`src/rtl/mips_mem_pkg.sv`:
```
// rtl/mips_mem_pkg.sv - shared types and constants for the data-memory path
package mips_mem_pkg;

    typedef enum logic [1:0] {
        IDLE = 2'd0,
        WAIT = 2'd1,
        RESP = 2'd2
    } mem_state_e;

    localparam int WORD_BYTES = 4;
    localparam int BE_W       = WORD_BYTES;

    // Store-type codes the MEM stage decodes into byte-lane patterns
    typedef enum logic [1:0] {
        ST_SB = 2'd0,
        ST_SH = 2'd1,
        ST_SW = 2'd2
    } store_type_e;

    localparam logic [BE_W-1:0] BE_SB = 4'b0001;
    localparam logic [BE_W-1:0] BE_SH = 4'b0011;
    localparam logic [BE_W-1:0] BE_SW = 4'b1111;

    // Lane pattern for a store, shifted to the byte offset within the word
    function automatic logic [BE_W-1:0] store_be(input store_type_e st, input logic [1:0] off);
        logic [BE_W-1:0] base;
        case (st)
            ST_SB:   base = BE_SB;
            ST_SH:   base = BE_SH;
            default: base = BE_SW;
        endcase
        return base << off;
    endfunction

endpackage

```
`src/rtl/dmem_ram_sp.sv`:
```
// rtl/dmem_ram_sp.sv - single-port synchronous word RAM with byte-write enables
module dmem_ram_sp
    import mips_mem_pkg::*;
#(
    parameter int DEPTH = 32,
    parameter int AW    = 5
) (
    input  logic            clk,
    input  logic            en_i,
    input  logic            we_i,
    input  logic [BE_W-1:0] be_i,
    input  logic [AW-1:0]   addr_i,
    input  logic [31:0]     wdata_i,
    output logic [31:0]     rdata_o
);

    logic [31:0] mem_q [DEPTH];
    logic [31:0] rdata_q;

    // One access per enabled edge: lane-masked write or registered read
    always_ff @(posedge clk) begin
        if (en_i) begin
            if (we_i) begin
                for (int l = 0; l < BE_W; l++) begin
                    if (be_i[l]) begin
                        mem_q[addr_i][8*l +: 8] <= wdata_i[8*l +: 8];
                    end
                end
            end else begin
                rdata_q <= mem_q[addr_i];
            end
        end
    end

    assign rdata_o = rdata_q;

endmodule

```
`src/rtl/data_mem_responder.sv`:
```
// rtl/data_mem_responder.sv - fixed-latency load/store responder for the MEM stage
module data_mem_responder
    import mips_mem_pkg::*;
#(
    parameter int          DEPTH     = 32,
    parameter int          LATENCY   = 2,
    parameter logic [31:0] BASE_ADDR = 32'h0000_0000
) (
    input  logic            clk,
    input  logic            rst,
    input  logic            req_valid,
    input  logic            req_we,
    input  logic [31:0]     req_addr,
    input  logic [31:0]     req_wdata,
    input  logic [BE_W-1:0] req_be,
    output logic            req_ready,
    output logic            resp_valid,
    output logic [31:0]     resp_rdata,
    output logic            resp_err,
    output logic            stall_mem
);

    localparam int AW = (DEPTH > 1) ? $clog2(DEPTH) : 1;
    // WAIT is entered with LATENCY-2 so that its final cycle is the one where the count is 0
    localparam logic [3:0] CNT_INIT = (LATENCY > 1) ? 4'(LATENCY - 2) : 4'd0;

    mem_state_e state_q, state_d;
    logic [3:0] cnt_q, cnt_d;

    logic            we_q;
    logic            err_q;
    logic [AW-1:0]   idx_q;
    logic [31:0]     wdata_q;
    logic [BE_W-1:0] be_q;
    logic            resp_err_q, resp_err_d;

    // BASE_ADDR is word aligned, so the word offset is the difference of the word addresses
    logic [29:0]   req_word;
    logic [AW-1:0] req_idx;
    logic          req_err;

    // Request that reaches the RAM: live inputs on a LATENCY=1 acceptance, captured copy otherwise
    logic            cur_we;
    logic            cur_err;
    logic [AW-1:0]   cur_idx;
    logic [31:0]     cur_wdata;
    logic [BE_W-1:0] cur_be;
    logic            enter_resp;
    logic            ram_en;
    logic [31:0]     ram_rdata;

    assign req_word = req_addr[31:2] - BASE_ADDR[31:2];
    assign req_idx  = req_word[AW-1:0];
    assign req_err  = (req_addr[1:0] != 2'b00) || (req_addr < BASE_ADDR) ||
                      ({2'b00, req_word} >= 32'(DEPTH));

    // Next state, counter and handshake outputs
    always_comb begin
        state_d   = state_q;
        cnt_d     = cnt_q;
        req_ready = 1'b0;
        stall_mem = 1'b0;
        case (state_q)
            IDLE: begin
                req_ready = 1'b1;
                if (req_valid) begin
                    stall_mem = 1'b1;
                    state_d   = (LATENCY > 1) ? WAIT : RESP;
                    cnt_d     = CNT_INIT;
                end
            end
            WAIT: begin
                stall_mem = 1'b1;
                if (cnt_q == 4'd0) begin
                    state_d = RESP;
                end else begin
                    cnt_d = cnt_q - 4'd1;
                end
            end
            RESP: begin
                state_d = IDLE;
            end
            default: begin
                state_d = IDLE;
            end
        endcase
    end

    // Select the request that is committed/read on the edge entering RESP
    always_comb begin
        cur_we     = we_q;
        cur_err    = err_q;
        cur_idx    = idx_q;
        cur_wdata  = wdata_q;
        cur_be     = be_q;
        if (state_q == IDLE) begin
            cur_we    = req_we;
            cur_err   = req_err;
            cur_idx   = req_idx;
            cur_wdata = req_wdata;
            cur_be    = req_be;
        end
        enter_resp = (state_d == RESP) && (state_q != RESP);
        ram_en     = enter_resp && !cur_err;
        resp_err_d = enter_resp && cur_err;
    end

    // State, counter and registered error flag
    always_ff @(posedge clk or negedge rst) begin
        if (!rst) begin
            state_q    <= IDLE;
            cnt_q      <= 4'd0;
            resp_err_q <= 1'b0;
        end else begin
            state_q    <= state_d;
            cnt_q      <= cnt_d;
            resp_err_q <= resp_err_d;
        end
    end

    // Capture the accepted request; reset discards any pending store
    always_ff @(posedge clk or negedge rst) begin
        if (!rst) begin
            we_q    <= 1'b0;
            err_q   <= 1'b0;
            idx_q   <= '0;
            wdata_q <= '0;
            be_q    <= '0;
        end else if (state_q == IDLE && req_valid) begin
            we_q    <= req_we;
            err_q   <= req_err;
            idx_q   <= req_idx;
            wdata_q <= req_wdata;
            be_q    <= req_be;
        end
    end

    dmem_ram_sp #(
        .DEPTH (DEPTH),
        .AW    (AW)
    ) u_ram (
        .clk     (clk),
        .en_i    (ram_en),
        .we_i    (cur_we),
        .be_i    (cur_be),
        .addr_i  (cur_idx),
        .wdata_i (cur_wdata),
        .rdata_o (ram_rdata)
    );

    assign resp_valid = (state_q == RESP);
    assign resp_err   = resp_err_q;
    // RAM output register is only meaningful for a good load in RESP
    assign resp_rdata = (resp_valid && !we_q && !err_q) ? ram_rdata : 32'h0;

endmodule

```
`config.mk`:
```
export PLATFORM = asap7
export DESIGN_NAME = data_mem_responder
export DESIGN_NICKNAME = d
export VERILOG_FILES = /design/src/rtl/mips_mem_pkg.sv /design/src/rtl/dmem_ram_sp.sv /design/src/rtl/data_mem_responder.sv
export SDC_FILE = /design/constraint.sdc
export NUM_CORES = 1
export LEC_CHECK = 0
export ABC_AREA = 0
export BUFFER_PORTS_ARGS = -buffer_cell BUFx4_ASAP7_75t_R
export CAP_MARGIN = 20
export CORE_MARGIN = 2.5
export CORE_UTILIZATION = 60
export CORNER = BC
export CTS_CLUSTER_SIZE = 12
export DETAILED_ROUTE_END_ITERATION = 10
export PLACE_DENSITY_LB_ADDON = 0.2
export SLEW_MARGIN = 20
export SYNTH_ARGS = -nofsm -noshare
export SYNTH_HDL_FRONTEND = slang
export SYNTH_SLANG_ARGS = --single-unit
```
`constraint.sdc`:
```
# times in ps, capacitances in fF
create_clock -name clk -period 410 [get_ports clk]
set_clock_uncertainty 10 [all_clocks]
set_input_delay 82 -clock clk [delete_from_list [all_inputs] [get_ports clk]]
set_output_delay 82 -clock clk [all_outputs]
set_load 5 [all_outputs]
```
; ---- Word-level counts from Yosys, hierarchy flattened
; Memories as Yosys holds them, arrays and structs flattened. A register that Yosys moved wholly into a read port is not among the register bits.
; Cells that the tools add are included.
[word_totals]
reg_bits = 50
mem_bits_rw = 1024
memories = 1
output_inout_bits = 36
[mem_list]
columns = memory, depth, width, rd, rd_clocked_by_memory_dff, wr, line
row1 = u_ram.mem_q, 32, 32, 1, 1, 1, dmem_ram_sp.sv:17  ; logic [31:0] mem_q [DEPTH];
[op_classes]
add_sub_neg = 1
magnitude_cmp = 1
eq_ne = 6
bitwise = 1
reduce_logical = 16
n_mux = 31
[ops]
columns = cell, count
row1 = 2-to-1 mux 32 bit, 2
row2 = >= comparator 30 x 6 -> 1 bit (second input constant), 1
row3 = 2-to-1 mux 1 bit, 20
row4 = 2-to-1 mux 4 bit, 3
row5 = case mux 4 bit (2 select lines), 1
row6 = logical AND 1 bit, 6
row7 = != test 2 bit (second input constant), 3
row8 = 2-to-1 mux 5 bit, 1
row9 = equality test 2 bit (second input constant), 2
row10 = zero test 4 bit, 1
row11 = 2-to-1 mux 2 bit, 2
row12 = case mux 2 bit (2 select lines), 1
row13 = nonzero test 2 bit, 2
row14 = subtractor 4 x 1 -> 4 bit (second input constant), 1
row15 = zero test 1 bit, 3
row16 = AND reduction 3 bit, 1
row17 = equality test 2 x 1 -> 1 bit (second input constant), 1
row18 = zero test 2 bit, 1
row19 = case mux 1 bit (2 select lines), 1
row20 = AND reduction 2 bit, 1
row21 = logical OR 1 bit, 1
row22 = inverter 1 bit, 1

; ---- Logic depth before layout (Yosys ltp)
; Gate-level depths: netlist of run 1.
[depth]
word_depth = 8
depth_mapped = 12

; ---- Hierarchy
; A second synthesis of run 1 with hierarchy kept.
[unflattened]
hier_cells = 5878
area_unflattened_um2 = 758.204
[by_module_without_submodules]
columns = module, area_per_inst_um2, seq_area_each_um2, n_inst, cells_each
row1 = dmem_ram_sp, 714.026, 307.930, 1, 5560
row2 = data_mem_responder, 44.177, 18.954, 1, 318

; ---- Worst setup path after synthesis of run 1
; Ideal clock, no wire load.
[synth_timing]
kind = register to register
from = register cnt_q[0]
to = memory u_ram.mem_q[21][13]
synth_period_minus_slack_ps = 277.2
path_buffers = 3
t_required_ps = 384.9
path_stages_with_launch = 11
slack_ps = 132.8
arrival_ps = 252.1
cell_sequence = DFFASRHQNx1 > AND4x1 > INVx2 > OR4x1 > OR2x2 > BUFx2 > OR3x1 > BUFx3 > BUFx4f > NAND2x1 > OA21x2
[synth_between]
elab_chain_len = 8
[synth_rtl]
columns = item, line
row1 = "start, declared", data_mem_responder.sv:28  ; logic [3:0] cnt_q, cnt_d;
row2 = "start signal, assigned", data_mem_responder.sv:116  ; cnt_q <= cnt_d;
row3 = zero test 4 bit, data_mem_responder.sv:74  ; if (cnt_q == 4'd0) begin
row4 = 2-to-1 mux 2 bit, data_mem_responder.sv:74
row5 = case mux 2 bit (2 select lines), data_mem_responder.sv:63  ; case (state_q)
row6 = equality test 2 bit, data_mem_responder.sv:103  ; enter_resp = (state_d == RESP) && (state_q != RESP);
row7 = logical AND 1 bit, data_mem_responder.sv:103
row8 = logical AND 1 bit, data_mem_responder.sv:104  ; ram_en = enter_resp && !cur_err;
row9 = 2-to-1 mux 1 bit, dmem_ram_sp.sv:22  ; if (en_i) begin
row10 = 2-to-1 mux 1 bit (not written as such), dmem_ram_sp.sv:26  ; mem_q[addr_i][8*l +: 8] <= wdata_i[8*l +: 8];
row11 = "end, declared", dmem_ram_sp.sv:17
; No other way between the ends.

; ---- Final worst setup path of run 1
[layout_timing]
from = register state_q[1]
to = memory u_ram.mem_q[21][8]
[layout_between]
elab_chain_len = 7
word_cells_on_any_way = 19
classes_between = 3 x eq/ne / 12 x mux / 4 x reduce/logical
[layout_rtl]
columns = item, line
row1 = "start, declared", data_mem_responder.sv:27  ; mem_state_e state_q, state_d;
row2 = "start signal, assigned", data_mem_responder.sv:115  ; state_q <= state_d;
row3 = "equality test 2 x 1 -> 1 bit, or another cell as far along", data_mem_responder.sv:63
row4 = case mux 2 bit (2 select lines), data_mem_responder.sv:63
row5 = equality test 2 bit, data_mem_responder.sv:103
row6 = logical AND 1 bit, data_mem_responder.sv:103
row7 = logical AND 1 bit, data_mem_responder.sv:104
row8 = 2-to-1 mux 1 bit, dmem_ram_sp.sv:22
row9 = 2-to-1 mux 1 bit (not written as such), dmem_ram_sp.sv:26
; Parallel ways exist; a longest one is shown, timed or not.

==> summary.md, run 1 <==
| Metric | Value |
|---|---|
| Initial core utilization | `60.8%` |
| Req. time, crit path | `470 ps` |
| Synth top area share | `42.0%` |
| WL final | `14,600 µm` |
| Routed vias | `44.9k` |
| Rel. slew slack | `40.7%` |
| Layout cell share with drive strength beyond 1 | `40.7%` |
| Final hold violation count | `0` |
| Pwr Density | `20,200 nW/µm²` |
| Number of global-route vias before repair | `39.1k` |
| LEAKAGE | `488 nW` |
| # IOs | `108` |
| Peak supply drop | `9.02 mV` |
| WL M4 | `1490 µm` |
| DPL Wire Length | `9030 µm` |
| Most frequent cells in the layout | `NAND2x1, DFFHQNx1, OA21x2` |
| CTS root buffer | `BUFx8` |
| Final Max Slew Viols | `0` |
| Fin Setup TNS | `0 ps` |
| Num CTS Buffers | `102` |
| Port-buffer cells | `107` |
| Pin count of the biggest net entering global routing | `103` |
| M2 WL | `6040 µm` |
| Yosys warns | `1` |
| H-tree levels | `3` |
| CP Launch Type | `register` |
| Worst path slowest cell | `OR3x1` |
| DR vias/cell | `8.62` |
| Worst Path Max Fanout | `44` |
| Clock tree sinks | `1,106` |
| Least-Margin Pin Slew | `190 ps` |
| Total power | `15.1 mW` |
| Clock latency on the worst-skew pair | `87 ps` |
| Max-cap viol count | `0` |
| Ys flop type | `DFFHQNx1` |
| Commonest non-fill, non-tap cell in the layout | `NAND2x1` |
| Final #Nets | `4,932` |
| RSZ-0062 raised after global routing | `false` |
| Arrival @ worst endpoint | `457 ps` |
| Crit share post-route | `96.8%` |
| Post-route minimum period | `397 ps` |
| Detail Route Antenna Nets | `0` |
| Avg WL per Cell | `2.81 µm` |
| First-pass DRT Iterations | `4` |
| Gr ovfl total | `0` |
| CP most frequent cell | `BUFx3` |
| DIE HEIGHT | `40.0 µm` |
| HP Class | `in -> reg` |
| Core area | `1210 µm²` |
| Largest area contributor in the netlist | `DFFHQNx1` |
| Area grow syn2layout | `2.10%` |
| Clock-pin slew on the worst setup and hold paths | `10 ps` |
| RD Place Congestion | `0.581` |
| Post-Syn Area | `733 µm²` |
| Status | `completed` |
| Rows | `128` |
| Crit path kind | `reg -> reg` |
| Fmax | `2.52 GHz` |
| Critical path, cell by cell | `NAND2x2, BUFx3, BUFx3, AND3x1, NOR2x2, BUFx6f, OR3x1, NAND2x1, OA21x2` |
| Mapped Cells | `5,006` |
| Die width | `40.0 µm` |
| Final number of setup-violating endpoints | `0` |
| Yosys reg bits | `1,106` |
| Max Root-Sink Buffers | `3` |
| M3 wire length | `6830 µm` |
| DIE AREA | `1600 µm²` |
| Asr flop ratio synth | `4.52%` |
| CP endpoint kind | `register` |
| CTS tree | `done` |
| DRC violations left | `0` |
| Yosys cell types | `34` |
| GRT Total Usage | `10.6%` |
| Sequential fraction of the synthesis area | `44.6%` |
| CP peak stage delay | `72 ps` |
| Mean Syn Cell Area | `0.146 µm²` |
| Placed insts | `5,045` |
| Non-filler cells, final | `5,206` |
| Antenna diode count | `0` |
| Synth area leaders | `DFFHQNx1, OA21x2, NAND2x1` |
| Drt first-iter violations | `1,018` |
| Global-route wire length before repair | `22,300 µm` |
-- area by class of cell --
class | count | area [µm²]
inverters | 11 | 0.510
fillers | 5848 | 457
repair buffers | 261 | 25.7
clock inverters | 5 | 0.962
tie cells | 50 | 2.19
flip-flops and latches | 1106 | 327
clock buffers | 124 | 33.5
well taps | 321 | 9.36
multi-input cells | 3328 | 350
-- synth_stat cells, drive strengths merged, types with 6 or more instances --
master     number
AND3            6
OA21         1029
NAND2        1065
BUF           560
NOR2          113
DFFASRHQN      50
OR3           140
INV            11
AOI21         258
OA31           32
DFFHQN       1056
OA22          512
OR4            72
AO21           82
-- state kept, by name (all words and copies together), names as in the netlist --
signal,flops
u_ram.mem_q,1024
u_ram.rdata_o,32
wdata_q,32
idx_q,5
be_q,4
cnt_q,4
state_q,2
err_q,1
resp_err,1
we_q,1
-- path summary, 6_finish.rpt --
| path | startpoint | end | slack [ps] | depth (start not counted) |
|---|---|---|---|---|
| max | state_q[1]$_DFF_PN0_ | u_ram.mem_q[21][8]$_DFFE_PP_ | 13 | 9 |
| min in group asynchronous | rst | resp_err$_DFF_PN0_ | 12 | 2 |
| min reg2reg | u_ram.mem_q[30][22]$_DFFE_PP_ | u_ram.mem_q[30][22]$_DFFE_PP_ | 35 | 2 |
| max in group asynchronous | rst | wdata_q[6]$_DFFE_PN0P_ | 332 | 2 |
| max reg2reg | state_q[1]$_DFF_PN0_ | u_ram.mem_q[21][8]$_DFFE_PP_ | 13 | 9 |
| min | req_wdata[5] | wdata_q[5]$_DFFE_PN0P_ | 8 | 2 |
-- logic make-up (layout without fill, tap and decap cells) --
| kind of cell | count (synthesis) | after routing | synth area share, % |
|---|---|---|---|
| XOR/XNOR | 1 | 1 | 0.0219 |
| buffers and inverters | 571 | 401 | 7.77 |
| AND/OR/NAND/NOR | 1409 | 1409 | 17.0 |
| other | 1 | 50 | 0.00597 |
| flip-flops | 1106 | 1106 | 44.6 |
| AO/OA/AOI/OAI | 1918 | 1918 | 30.6 |
-- layer usage --
| metal | track usage, % | vias up | part of all wire, % |
|---|---|---|---|
| M5 | 1.64 | 2 | 1.8 |
| M2 | 27.0 | 25300 | 41 |
| M6 | 0 | 0 | 0.0068 |
| M7 | 0 | - | 0 |
| M4 | 2.40 | 223 | 10 |
| M1 | - | 16900 | - |
| M3 | 20.4 | 2431 | 47 |
-- stage by stage --
step                      instance area [µm²]  setup slack (ps)  hold slack [ps]  utilization [%]
after floorplan                           735               133             32.1                -
after global placement                    712              41.6             33.6             59.0
after detailed placement                  712              33.5             34.4             59.0
after CTS                                 748              1.59           0.0611             62.1
after global routing                      749              7.12             1.82             62.1
final                                     749              12.9             7.65             62.1
-- where the power goes --
part           internal [mW]  leakage [nW]  total, mW  switching (mW)
clock                   2.30          33.9       3.89            1.59
sequential              4.37           139       4.57           0.199
combinational           2.82           315       6.68            3.87
total                   9.49           488       15.1            5.65
-- critical path: cells and delay by family (launching register included) --
kind                   cells  cell delay, ps
AO/OA/AOI/OAI              1              18
buffers and inverters      3              82
flip-flops                 1              67
AND/OR/NAND/NOR            5             166
-- what timing repair did --
item                                    4_1_cts  5_1_grt
gates resized for setup                       1        0
setup buffers                                 1        2
endpoints found under the setup margin       26       16
hold buffers                                 29        0
pin swaps                                     1        1
hold endpoints to repair                     31        0
Power figures use the tool's default switching activity.
==> run 2, diff against run 1 <==
CORE_UTILIZATION = 40   (was 60)
clock period = 350 ps   (was 410 ps; I/O delays follow)
==> run 2 against run 1 <==
Global-route usage decreased by 2.3 points. Routed wire length increased by 11%. Sequential power increased by 17%. Flip-flop and latch count unchanged. Critical endpoint is now u_ram.mem_q[28][3]$_DFFE_PP_. Largest cell class unchanged. Largest power group unchanged.
==> summary.md, run 2 (synthesis gave the netlist of run 1 again) <==
| Metric | Value |
|---|---|
| Max Root-Sink Buffers | `3` |
| First-pass DRT Iterations | `4` |
| GRT Total Usage | `8.23%` |
| Avg WL per Cell | `3.00 µm` |
| LEAKAGE | `520 nW` |
| CTS root buffer | `BUFx16f` |
| Clock tree sinks | `1,106` |
| Req. time, crit path | `403 ps` |
| Die width | `47.8 µm` |
| M2 Track Usage GR | `21.2%` |
| Crit share post-route | `97.3%` |
| CP Launch Type | `register` |
| Layout cell share with drive strength beyond 1 | `42.3%` |
| Rows | `157` |
| Global-route wire length before repair | `23,900 µm` |
| H-tree levels | `3` |
| DR vias/cell | `8.35` |
| Final Max Slew Viols | `0` |
| Most flops, register | `u_ram.mem_q` |
| Detail Route Antenna Nets | `0` |
| Post-route minimum period | `341 ps` |
| Rel. slew slack | `34.3%` |
| Least-Margin Pin Slew | `210 ps` |
| Port-buffer cells | `107` |
| HP Class | `in -> async` |
| Antenna diode count | `0` |
| Max-cap viol count | `0` |
| Pwr Density | `24,900 nW/µm²` |
| Status | `completed` |
| M4 Use GR | `1.62%` |
| Setup crit start | `state_q[0]$_DFF_PN0_` |
| Placed insts | `5,196` |
| M3 Resource Use GR | `16.0%` |
| Number of global-route vias before repair | `39.2k` |
| Final hold violation count | `0` |
| Final #Nets | `5,065` |
| Peak supply drop | `7.91 mV` |
| Reg-to-reg startpoint | `state_q[0]$_DFF_PN0_` |
| Routed vias | `45.1k` |
| Initial core utilization | `40.4%` |
| Non-filler cells, final | `5,404` |
| Minimum hold slack | `12.8 ps` |
| Worst Path Max Fanout | `33` |
| Core area | `1810 µm²` |
| DRC violations left | `0` |
| Fin Setup TNS | `0 ps` |
| Commonest non-fill, non-tap cell in the layout | `NAND2x1` |
| Arrival @ worst endpoint | `393 ps` |
| CP endpoint kind | `register` |
| Pin count of the biggest net entering global routing | `86` |
| Fmax | `2.94 GHz` |
| Clock latency on the worst-skew pair | `81 ps` |
| Drt first-iter violations | `817` |
| DIE HEIGHT | `47.8 µm` |
| WL final | `16,200 µm` |
| DPL Wire Length | `10,300 µm` |
| CTS tree | `done` |
| Crit path kind | `reg -> reg` |
| Final number of setup-violating endpoints | `0` |
| Most frequent cells in the layout | `NAND2x1, DFFHQNx1, OA21x2` |
| RD Place Congestion | `0.557` |
| DIE AREA | `2290 µm²` |
| # IOs | `108` |
| Clock-pin slew on the worst setup and hold paths | `10 ps` |
| Busiest grt layer | `M2` |
| Area grow syn2layout | `5.84%` |
| RSZ-0062 raised after global routing | `false` |
| Max reg flops | `1,024` |
| Num CTS Buffers | `102` |
| Gr ovfl total | `0` |
==> run 2: cell count changes in the layout (fill, tap and decap cells not counted), sizes merged <==
cell / previous run / this run
CKINVDC: 1 / 0
BUF: 385 / 515
INV: 15 / 12
==> run 2: path summary, 6_finish.rpt <==
check | slack [ps] | end | cells past startpoint
worst min register to register | 35 | u_ram.mem_q[30][31]$_DFFE_PP_ | 2
worst min-delay path | 13 | wdata_q[27]$_DFFE_PN0P_ | 3
min in group clk | 15 | wdata_q[13]$_DFFE_PN0P_ | 3
max in group asynchronous | 260 | cnt_q[1]$_DFFE_PN0P_ | 4
worst max register to register | 9 | u_ram.mem_q[28][3]$_DFFE_PP_ | 11
worst max-delay path | 9 | u_ram.mem_q[28][3]$_DFFE_PP_ | 11
==> run 2: per-stage QoR <==
step / power [mW] / util [%] / setup slack (ps) / area, µm²
after floorplan: 12.1 / - / 72.8 / 735
after global placement: 13.6 / 39.9 / 18.6 / 723
after detailed placement: 13.6 / 39.9 / 12.5 / 723
after CTS: 19.4 / 42.8 / 0.941 / 776
after global routing: 19.9 / 42.8 / 0.397 / 776
final: 19.3 / 42.8 / 9.48 / 776
==> run 2: final cells by class <==
cell class | count | area (µm²)
multi-input cells | 3328 | 350
clock inverters | 1 | 0.146
inverters | 11 | 0.525
clock buffers | 121 | 46.0
repair buffers | 394 | 39.2
flip-flops and latches | 1106 | 327
tie cells | 50 | 2.19
fillers | 8312 | 1040
well taps | 393 | 11.5
==> run 2: where the power goes <==
group | internal, mW | switching [mW] | leakage (nW) | total [mW]
Sequential | 5.12 | 0.212 | 139 | 5.33
Clock | 3.94 | 1.86 | 47.6 | 5.81
Combinational | 3.47 | 4.70 | 333 | 8.16
Total | 12.5 | 6.78 | 520 | 19.3
==> run 2: layer usage <==
metal / vias up / share of wire [%] / routed length, µm
M6: 0 / 0 / 0
M5: 0 / 1.5 / 246
M3: 1616 / 47 / 7590
M4: 210 / 6.8 / 1090
M7: - / 0 / 0
M1: 17200 / - / -
M2: 26100 / 45 / 7260
==> run 2: repair_timing <==
item,CTS,global route
setup buffers,11,0
resized for setup,14,1
hold endpoints to repair,78,0
hold buffers,74,0
gates cloned,2,0
setup endpoints to repair,33,1
pin swaps,2,0
==> run 2: critical path: stages, from the launching register on <==
cell         delay [ps]
DFFASRHQNx1          45
BUFx3                20
NAND2x2              10
BUFx3                17
BUFx3                20
OR3x1                22
OA21x2               17
BUFx6f               17
BUFx6f               23
OR3x1                64
NAND2x1              19
OA21x2               18
